**src/rtl/coeff_serializer.sv**
```systemverilog
// coeff_serializer: serializes one captured 4x4 zigzag block of quantized levels into beats
//   clk, rst_n (async, active-low)
//   start/first/levels -> block input, accepted while in_ready
//   o_valid/o_ready    -> beat handshake, o_idx/o_level/o_run/o_last/o_empty beat fields
//   done               -> one-cycle pulse after the last beat transfers
//   COEFF_SERIALIZER_SKIP_ZERO_EN: emit only nonzero levels and report skipped-zero runs
module coeff_serializer #(
  parameter int LW = 16,
  parameter int NC = 16
) (
  input  logic             clk,
  input  logic             rst_n,
  input  logic             start,
  input  logic             first,
  input  logic [LW*NC-1:0] levels,
  output logic             in_ready,
  output logic             o_valid,
  input  logic             o_ready,
  output logic [3:0]       o_idx,
  output logic [LW-1:0]    o_level,
  output logic [3:0]       o_run,
  output logic             o_last,
  output logic             o_empty,
  output logic             done
);
  typedef enum logic [1:0] {IDLE, SCAN, EMIT} state_t;
  state_t state, state_nx;
  logic [LW-1:0] lev_q [NC];
  logic first_q, empty_q, any_nz, xfer;
  logic [3:0] first_ext, last_q, cur, hi_nz;
  assign first_ext = {3'b000, first_q};
  assign xfer = o_valid & o_ready;
`ifdef COEFF_SERIALIZER_SKIP_ZERO_EN
  logic [3:0] run_q, lo_nz, nxt_nz;
  // lo_nz: first emitted index; nxt_nz: next nonzero past cur, always <= last while cur < last
  always_comb begin
    lo_nz = first_ext;
    nxt_nz = last_q;
    for (int k = NC-1; k >= 0; k--) begin
      lo_nz = (4'(k) >= first_ext && lev_q[k] != '0) ? 4'(k) : lo_nz;
      nxt_nz = (4'(k) > cur && lev_q[k] != '0) ? 4'(k) : nxt_nz;
    end
  end
`endif
  // hi_nz defaults to first so an empty block ends on its single beat at first
  always_comb begin
    hi_nz = first_ext;
    any_nz = 1'b0;
    for (int k = 0; k < NC; k++) begin
      hi_nz = (4'(k) >= first_ext && lev_q[k] != '0) ? 4'(k) : hi_nz;
      any_nz = any_nz | (4'(k) >= first_ext && lev_q[k] != '0);
    end
  end
  always_ff @(posedge clk or negedge rst_n)
    if (!rst_n) state <= IDLE;
    else state <= state_nx;
  always_comb begin
    state_nx = state;
    case (state)
      IDLE: state_nx = start ? SCAN : IDLE;
      SCAN: state_nx = EMIT;
      EMIT: state_nx = (xfer && o_last) ? IDLE : EMIT;
      default: state_nx = IDLE;
    endcase
  end
  always_comb begin
    in_ready = state == IDLE;
    o_valid = state == EMIT;
    o_idx = o_valid ? cur : 4'd0;
    o_level = o_valid ? lev_q[cur] : '0;
`ifdef COEFF_SERIALIZER_SKIP_ZERO_EN
    o_run = o_valid ? run_q : 4'd0;
`else
    o_run = 4'd0;
`endif
    o_last = o_valid & (cur == last_q);
    o_empty = o_valid & empty_q;
  end
  always_ff @(posedge clk or negedge rst_n)
    if (!rst_n) begin
      for (int k = 0; k < NC; k++) lev_q[k] <= '0;
      first_q <= 1'b0;
      empty_q <= 1'b0;
      last_q <= 4'd0;
      cur <= 4'd0;
      done <= 1'b0;
`ifdef COEFF_SERIALIZER_SKIP_ZERO_EN
      run_q <= 4'd0;
`endif
    end else begin
      done <= xfer & o_last;
      if (in_ready && start) begin
        for (int k = 0; k < NC; k++) lev_q[k] <= levels[LW*k +: LW];
        first_q <= first;
      end
      if (state == SCAN) begin
        last_q <= hi_nz;
        empty_q <= ~any_nz;
`ifdef COEFF_SERIALIZER_SKIP_ZERO_EN
        cur <= lo_nz;
        run_q <= lo_nz - first_ext;
`else
        cur <= first_ext;
`endif
      end else if (xfer && !o_last) begin
`ifdef COEFF_SERIALIZER_SKIP_ZERO_EN
        cur <= nxt_nz;
        run_q <= nxt_nz - cur - 4'd1;
`else
        cur <= cur + 4'd1;
`endif
      end
    end
endmodule

```
**config.mk**
```make
export PLATFORM = asap7
export DESIGN_NAME = coeff_serializer
export DESIGN_NICKNAME = d
export VERILOG_FILES = /design/src/rtl/coeff_serializer.sv
export SDC_FILE = /design/constraint.sdc
export NUM_CORES = 1
export LEC_CHECK = 0
export BUFFER_PORTS_ARGS = -buffer_cell BUFx2_ASAP7_75t_R
export CAP_MARGIN = 5
export CELL_PAD_IN_SITES_DETAIL_PLACEMENT = 1
export CELL_PAD_IN_SITES_GLOBAL_PLACEMENT = 1
export CORE_AREA = 2.5 2.5 25.7 25.9
export CORNER = BC
export CTS_CLUSTER_DIAMETER = 15
export DETAILED_ROUTE_END_ITERATION = 8
export DIE_AREA = 0 0 28.2 28.4
export PLACE_DENSITY_LB_ADDON = 0.1
export SLEW_MARGIN = 20
export SYNTH_ARGS = -nofsm -noshare
export SYNTH_HDL_FRONTEND = slang
export SYNTH_SLANG_ARGS = --single-unit
```
**constraint.sdc**
```tcl
# times in ps, capacitances in fF
create_clock -name clk -period 370 [get_ports clk]
set_input_delay 37 -clock clk [delete_from_list [all_inputs] [get_ports clk]]
set_output_delay 37 -clock clk [all_outputs]
set_load 0.5 [all_outputs]
```
======== After elaboration in Yosys (flattened, before gate mapping) ========
Index checks and enable logic that the tools add are counted.
W data, S select, Z words.
storage, ports and cells
  bits in registers ....................... 269
  input bits .............................. 261
  output and inout bits ................... 29
operators by class
  eq/ne operators ......................... 3
  bitwise logic cells ..................... 21
  mux-type cells .......................... 26
  reductions and logical operators ........ 37
  magnitude comparators ................... 16
  $add $sub $neg .......................... 1
operators by type and width
  kind                   number
  $reduce_bool A16 Y1    16
  $bmux W16 S4           1
  $mux W16               3
  $mux W4                11
  $ge A4 B1 Y1 const A   7
  $logic_and A1 B1 Y1    18
  $or A1 B1 Y1           15
  $ge A3 B1 Y1 const A   4
  $mux W3                4
  $mux W2                3
  $pmux W2 S3            1
  $ge A5 B5 Y1 const B   1
  $not A4 Y5             1
  $add A4 B1 Y4 const B  1
  $and A1 B1 Y1          4
  $eq A4 B4 Y1           1
  $ge A2 B1 Y1 const A   2
  $mux W1                3
  $eq A2 B1 Y1 const B   1
  $eq A2 B2 Y1 const B   1
  $ge A1 B1 Y1 const A   2
  $logic_not A2 Y1       1
  $reduce_bool A2 Y1     1
  $logic_not A1 Y1       1
  $not A1 Y1             1

======== Logic depth before layout (Yosys ltp) ========
Gate-level depths: netlist of the first run.
  depth after elaboration ................. 18
  mapped depth ............................ 8

======== Least setup slack after synthesis of the first run ========
OpenSTA, ideal clock, no wires.
  kind .................................... flip-flop to output port
  start point ............................. register cur[0]
  end point ............................... output o_level[1]
  cell stages (with the launch flop) ...... 8
  slack ................................... 148.9 ps
  required time ........................... 333.0 ps
  arrival time ............................ 184.1 ps
  path through ............................ DFFASRHQNx1 -> BUFx6f -> BUFx3 -> BUFx2 -> NAND2x1 -> OA211x2 -> OR3x1 -> AO33x2
between the ends
  cells in the longest elaborated chain, start to end .. 5
ends and longest elaborated chain
  element                                      RTL line  RTL
  start: declaration                           30        logic [3:0] first_ext, last_q, cur, hi_nz;
  start signal: assignment                     103       cur <= first_ext;
  start signal: assignment                     110       cur <= cur + 4'd1;
  $not A4 Y5 (not written as such)             70        o_level = o_valid ? lev_q[cur] : '0;
  $bmux W16 S4                                 70
  $mux W16 (not written as such) (2 in a row)  70
  $mux W16                                     70
  end: declaration                             20        output logic [LW-1:0] o_level,
No other way between the ends. The select of a mux whose other input is x is not followed.

======== Final worst setup path of the first run ========
  start point ............................. register cur[0]
  end point ............................... output o_level[3]
Same word-level chain as after synthesis.

==> results of run 1 <==
stage by stage:
step | setup TNS [ps] | area (um2) | util | hold slack, ps
2_1_floorplan | 0 | 224 | - | 20.1
3_3_place_gp | 0 | 245 | 0.463 | 39.6
3_5_place_dp | 0 | 245 | 0.463 | 39.8
4_1_cts | 0 | 280 | 0.528 | 0.425
5_1_grt | 0 | 281 | 0.530 | 0.110
6_report | -59.5 | 281 | 0.530 | 2.60
critical path, delay by kind of cell, from the launching register on:
family | cells | cell delay [ps]
simple gates | 1 | 22
compound gates | 2 | 77
buf+inv | 4 | 74
flops | 1 | 47
cell type report:
class | count | area (um2)
Clock buffer | 25 | 6.02
Clock inverter | 1 | 0.0875
Fill cell | 3902 | 249
Inverter | 143 | 6.39
Multi-Input combinational cell | 1011 | 95.9
Sequential cell | 269 | 102
Tap cell | 170 | 4.96
Tie cell | 273 | 11.9
Timing Repair Buffer | 711 | 53.9
kinds of logic after synthesis:
| family | count (synthesis) | synth area share |
|---|---|---|
| other | 2 | 0.000411 |
| buffers and inverters | 256 | 0.0691 |
| DFF | 269 | 0.480 |
| and+or+nand+nor | 587 | 0.251 |
| AOI/OAI and AO/OA | 421 | 0.198 |
| xor gates and xnor gates | 3 | 0.00233 |
cells in the final DEF, fill, tap and decap left out, drive strengths merged:
master and count:
AND2 138, OR2 3, AOI22 1, OAI21 3, AOI211 1, NOR2 128, NAND2 148, AND5 24
OA222 1, NAND3 1, OR3 68, BUF 736, AO33 10, AOI21 2, AND4 46, AND3 30
OA31 2, TIELO 4, TIEHI 269, INV 144, OR5 1, AO21 257, DFFASRHQN 269, OA211 130
AO22 1, OA21 13, XNOR2 3
synth_stat cells (all sizes together):
master / number / area [um2]
OA222: 1 / 0.175
AND3: 30 / 2.62
AO33: 10 / 1.46
TIEHI: 1 / 0.0437
OA211: 130 / 15.2
TIELO: 1 / 0.0437
OR3: 68 / 5.95
OA31: 2 / 0.437
NAND3: 1 / 0.160
OR5: 1 / 0.117
AOI21: 2 / 0.233
AND2: 138 / 12.1
AND5: 24 / 3.15
AOI211: 1 / 0.175
AND4: 46 / 4.69
AO21: 257 / 22.5
DFFASRHQN: 269 / 102
OA21: 13 / 1.33
NAND2: 148 / 13.0
AO22: 1 / 0.146
INV: 143 / 6.33
XNOR2: 3 / 0.496
NOR2: 128 / 11.2
OAI21: 3 / 0.350
AOI22: 1 / 0.146
OR2: 3 / 0.262
BUF: 113 / 8.37
state kept, by name, summed over array words and instances (netlist names):
signal and count:
state 2, first_q 1, done 1, lev_q 256, cur 4, last_q 4
empty_q 1
timing repair:
| item | CTS | global route |
|---|---|---|
| endpoints found under the hold margin | 284 | 3 |
| setup endpoints to repair | 0 | 16 |
| resized for setup | 0 | 2 |
| setup buffers | 0 | 5 |
| hold buffers | 389 | 1 |
layer usage:
layer	vias up	wire length [um]
M1	6716	-
M2	10500	2780
M3	1238	3550
M4	197	889
M5	2	356
M6	0	0
M7	-	0
how the worst max path moves through the flow:
stage          slack (ps)    from           to  cells past startpoint
3_3_place_gp           92  cur[1]  o_level[10]                      7
4_1_cts                15  cur[1]   o_level[9]                      7
3_5_place_dp           90  cur[1]   o_level[9]                      7
2_1_floorplan         149  cur[0]   o_level[1]                      7
6_report               -7  cur[0]   o_level[3]                      7
5_1_grt                 1  cur[1]   o_level[8]                      7
power by group:
group	internal (uW)	switching, uW
Combinational	1610	1550
Clock	449	392
Sequential	1820	547
==> impl_metrics.csv, run 1 <==
group,metric,value,unit
placed_design,finalWeightedCongestion,0.591,
timing,slew-limit-headroom,0.188,
clock_network,ctsRootBufferMaster,"BUFx8_ASAP7_75t_R",
timing,setup_viol,13,
cells_and_area,layout-drive-gt1-share,0.429,
detailed_routing,detail_route.first_pass.iterations,6,
pwr,pwr_density_cell,22700,nW/um2
timing,clock.fmax,2.65,GHz
global_route,first_pass_grt_wire_length,10800,um
detailed_routing,detail-route-antenna-nets,0,
run,cap_violations,0,
setup_path,crit-reg2reg-launch,"state[0]",
run_status,violated_checks,"negative setup slack",
setup_path,maximum_single_stage_delay_on_the_critical_path,47,ps
clock_network,clock_tree_from_tritoncts,"done",
yosys,number_of_warning_messages_in_the_yosys_log,1,
floorplan,placement_rows,85,
clock_network,cts_sinks,269,
timing,final.setup.worst_slack,-6.85,ps
run_status,outcome,"finished with violations",
detailed_routing,number_of_design_rule_violations_left_after_detail_routing,0,
yosys,post_synth_inst_count,1538,
pwr,irDropWorstVdd,0.00730,V
yosys,portion_of_the_post_synthesis_area_used_by_sequential_elements,0.480,
pwr,total_power,6380,uW
detailed_routing,vias,18700,
floorplan,initial_utilization,0.401,
cells_and_area,synthToLayoutAreaGrowth,32.2,%
timing,rsz0062_at_grt,"no",
detailed_routing,drt_iter0_drc,566,
min_path,min-delay-path-class,"input pin to asynchronous set/reset pin",
global_route,use_m4,0.0395,
yosys,synthesized_cell_area,213,um2
global_route,congestion_overflow_gr,0,
setup_path,timing.critical_path.cells,"BUFx3 > BUFx24 > BUFx24 > OA211x2 > OR3x1 > AO33x2 > BUFx2",
floorplan,die-area,801,um2
setup_path,reg2reg_depth,5,
setup_path,crit_fanout,61,
timing,timing_worst_slew_pin_value,260,ps
global_route,grt_use_m3,0.220,
floorplan,die-width,28.2,um
clock_network,clk_latency,68,ps
setup_path,worst_ep_required_time,333,ps
global_route,gr-usage-m2,0.246,
placed_design,pre_cts_ws,90.2,ps
floorplan,floorplan.core_area,530,um2
placed_design,hpwlAfterDp,5590,um
setup_path,setup.worst_path.class,"register to output port",
yosys,synth-seq-cells,269,
global_route,grt.total_usage,0.110,
setup_path,rr_endpoint,"lev_q[125]",
setup_path,critPathArrivalTime,340,ps
setup_path,r2r_setup_slack,91,ps
clock_network,cts.path.max_buffers,3,
timing,report.final.slew_viol_count,0,
global_route,grt.busiest_layer,"M2",
placed_design,buffer_ports.inserted,285,
clock_network,register_clock_pin_slew_on_the_reported_worst_setup_and_hold_paths,18,ps
detailed_routing,post_detailed_route_via_to_cell_ratio,7.17,
placed_design,dpl.cell_count,2180,
global_route,grt_max_degree,134,
cells_and_area,number_of_nets_in_the_layout,2686,
setup_path,critPathSlowestCell,"DFFASRHQNx1_ASAP7_75t_R",
timing,timing_hold_violations_final,0,
pwr,p_leak,0.142,uW
timing,final.setup_skew,7.78,ps
yosys,netlist-cell-type-count,35,
clock_network,cts_max_level,1,
timing,post-route-period-util,1.02,
floorplan,design.portCount,290,
clock_network,cts-buffers-inserted,16,
setup_path,path_common_cell,"BUFx24_ASAP7_75t_R",
global_route,via_count_of_the_first_global_routing_pass,17300,
cells_and_area,antenna-diode-count,0,
detailed_routing,totalWireLength,7580,um
yosys,postSynthAreaPerCell,0.138,um2
cells_and_area,layout.cells.non_filler,2603,
detailed_routing,routed_wire_length_per_instance,2.91,um
timing,final_period_minus_worst_setup_slack,377,ps
setup_path,crit_path_start_kind,"register",
floorplan,dieHeight,28.4,um
setup_path,critical_path.endpoint_type,"output port",
No activity file was read; power rests on OpenSTA's default activity.
==> run 2, diff against run 1 <==
Settings changed: CORE_AREA 2.5 2.5 25.7 25.9 to 2.5 2.5 23.3 28.6, DIE_AREA 0 0 28.2 28.4 to 0 0 25.8 31.1.
==> run 2 against run 1 <==
Compared with the run above: the run still ends with negative setup slack unresolved; via count down 0.76%; hold slack better by 2.7 ps; utilization down 0.36 points; sequential power barely moved; power is 1.7% lower; non-clock buffer count is 7 lower; clock-buffer cell count decreased by 3; clock power shrank 5.0%; design area shrank 0.41%; maximum frequency up 1.3%; routed wire length shrank 1.6%; cell count up 0.38%.
==> impl_metrics.csv, run 2 (same netlist as run 1, synthesis figures left out) <==
group,metric,value,unit
setup_path,cp_top_family,"compound AO/OA/AOI/OAI gates",
placed_design,placed_area,246,um2
setup_path,critical_path_buf_inv_count,2,
clock_network,register_clock_pin_slew_on_the_reported_worst_setup_and_hold_paths,14,ps
clock_network,post_cts_setup_buffers,0,
cells_and_area,synthToLayoutAreaGrowth,31.7,%
cells_and_area,layout.cells.non_filler,2613,
cells_and_area,area_of_the_multi_input_gates,95.9,um2
min_path,hp-start,"levels[101]",
setup_path,worst_ep_required_time,333,ps
detailed_routing,wl_m4,733,um
clock_network,post_cts_resize_count,0,
timing,setup_tns,-2.67,ps
run_status,outcome,"finished with violations",
min_path,min-delay-path-class,"input pin to register",
timing,final_period_minus_worst_setup_slack,372,ps
timing,final.setup.worst_slack,-2.07,ps
timing,setup_viol,3,
clock_network,cts_max_level,1,
clock_network,cts-buffers-inserted,16,
detailed_routing,routed_wire_length_per_instance,2.85,um
timing,post-route-period-util,1.01,
floorplan,floorplan.core_area,532,um2
pwr,irDropWorstVdd,0.00674,V
cells_and_area,fin_util,0.526,
run,cap_violations,0,
pwr,p_leak,0.140,uW
global_route,grt.total_usage,0.107,
pwr,pwr_density_cell,22400,nW/um2
clock_network,ctsRootBufferMaster,"BUFx8_ASAP7_75t_R",
floorplan,placement_rows,95,
cells_and_area,layout-drive-gt1-share,0.427,
placed_design,buffer_ports.inserted,285,
global_route,first_pass_grt_wire_length,10800,um
setup_path,critPathArrivalTime,335,ps
setup_path,maximum_single_stage_delay_on_the_critical_path,60,ps
timing,report.final.slew_viol_count,0,
detailed_routing,vias,18500,
setup_path,crit_path_start_kind,"register",
timing,final.setup_skew,6.23,ps
setup_path,timing.critical_path.cells,"BUFx6f > OA211x2 > OR3x1 > AND3x1 > OA21x2 > BUFx2",
cells_and_area,most_used_cells_in_the_layout_excluding_fill_and_tap_cells,"BUFx2_ASAP7_75t_R (680), DFFASRHQNx1_ASAP7_75t_R (269), TIEHIx1_ASAP7_75t_R (269), AO21x1_ASAP7_75t_R (257), NAND2x1_ASAP7_75t_R (147)",
clock_network,clock_tree_from_tritoncts,"done",
setup_path,crit_fanout,68,
cells_and_area,number_of_nets_in_the_layout,2679,
cells_and_area,biggest_regs,"lev_q: 256 flops, cur: 4 flops, last_q: 4 flops",
setup_path,setup.worst_path.class,"register to output port",
floorplan,dieHeight,31.1,um
timing,clock.fmax,2.69,GHz
clock_network,clk_latency,67,ps
timing,timing_hold_violations_final,0,
global_route,congestion_overflow_gr,0,
timing,slew-limit-headroom,0.341,
global_route,grt_max_degree,134,
clock_network,cts.path.max_buffers,3,
cells_and_area,fill_cells,3907,
detailed_routing,wl_m2,2650,um
floorplan,initial_utilization,0.400,
cells_and_area,regMostFlops,"lev_q",
cells_and_area,antenna-diode-count,0,
detailed_routing,detail-route-antenna-nets,0,
detailed_routing,drt_iter0_drc,536,
setup_path,crit_start,"cur[0]",
timing,timing_worst_slew_pin_value,211,ps
setup_path,crit-reg2reg-launch,"state[0]",
detailed_routing,m3WireLength,3660,um
floorplan,die-width,25.8,um
placed_design,finalWeightedCongestion,0.607,
detailed_routing,detail_route.first_pass.iterations,4,
timing,rsz0062_at_grt,"no",
cells_and_area,largest_reg_flops,256,
cells_and_area,finish.instance_area,280,um2
placed_design,dpl.cell_count,2197,
placed_design,hpwlAfterDp,5530,um
clock_network,cts_sinks,269,
cells_and_area,most_frequent_standard_cell_in_the_layout_excluding_fill_and_tap_cells,"BUFx2_ASAP7_75t_R",
global_route,via_count_of_the_first_global_routing_pass,17300,
cells_and_area,ff_latch_area,102,um2
detailed_routing,number_of_design_rule_violations_left_after_detail_routing,0,
setup_path,critical_path.endpoint_type,"output port",
setup_path,critPathSlowestCell,"DFFASRHQNx1_ASAP7_75t_R",
detailed_routing,post_detailed_route_via_to_cell_ratio,7.09,
detailed_routing,totalWireLength,7460,um
floorplan,design.portCount,290,
floorplan,die-area,802,um2
run_status,violated_checks,"negative setup slack",
-- run 2: cell types whose count changed in the layout (fill, tap and decap cells not counted) --
cell and delta:
BUFx6f_ASAP7_75t_R +3, BUFx3_ASAP7_75t_R -10, BUFx12_ASAP7_75t_R -2, BUFx2_ASAP7_75t_R +2, BUFx4_ASAP7_75t_R -1, BUFx24_ASAP7_75t_R -2
-- run 2: path summary, 6_finish.rpt --
path                               end  slack [ps]  cells after the start
setup reg to reg             lev_q[43]          67                      6
min in group asynchronous   lev_q[126]           7                      4
hold / removal              lev_q[149]           5                      4
max in group asynchronous   lev_q[164]         269                      5
hold reg to reg              last_q[3]          40                      1
setup / recovery           o_level[11]          -2                      6
-- run 2: power breakdown --
part	switching, uW	internal (uW)
sequential	550	1830
clock	388	409
combinational	1520	1580
-- run 2: timing repair --
item                                   in CTS  in global routing
setup endpoints to repair                   0                  0
hold buffers                              392                  0
endpoints found under the hold margin     308                  0
-- run 2: layout make-up --
class / instances / share of cell area
clock buffers: 22 / 0.0196
well taps: 190 / 0.0198
repair buffers: 704 / 0.188
tie cells: 273 / 0.0426
flip-flops and latches: 269 / 0.364
multi-input cells: 1011 / 0.342
clock inverters: 1 / 0.000312
inverters: 143 / 0.0228
-- run 2: metal layers --
layer  part of all wire  vias to the layer above  GRT usage
M1                    -                     6700          -
M2                 0.36                    10600      0.227
M3                 0.49                     1073      0.223
M4                0.098                      196     0.0343
M5                0.055                        0     0.0374
M6                    0                        0          0
M7                    0                        -          0
-- run 2: tightest hold or removal path, stage by stage --
cell and delay [ps]:
BUFx2_ASAP7_75t_R 10, BUFx2_ASAP7_75t_R 12, BUFx2_ASAP7_75t_R 12, AO21x1_ASAP7_75t_R 14
-- run 2: through the flow --
stage	setup slack, ps	power [uW]	hold WS [ps]
floorplan	149	4740	20.1
global placement	101	5320	39.6
detailed placement	99.9	5340	40.1
CTS	28.0	6230	1.05
global route	6.40	6450	0.894
finish	-2.07	6270	5.33
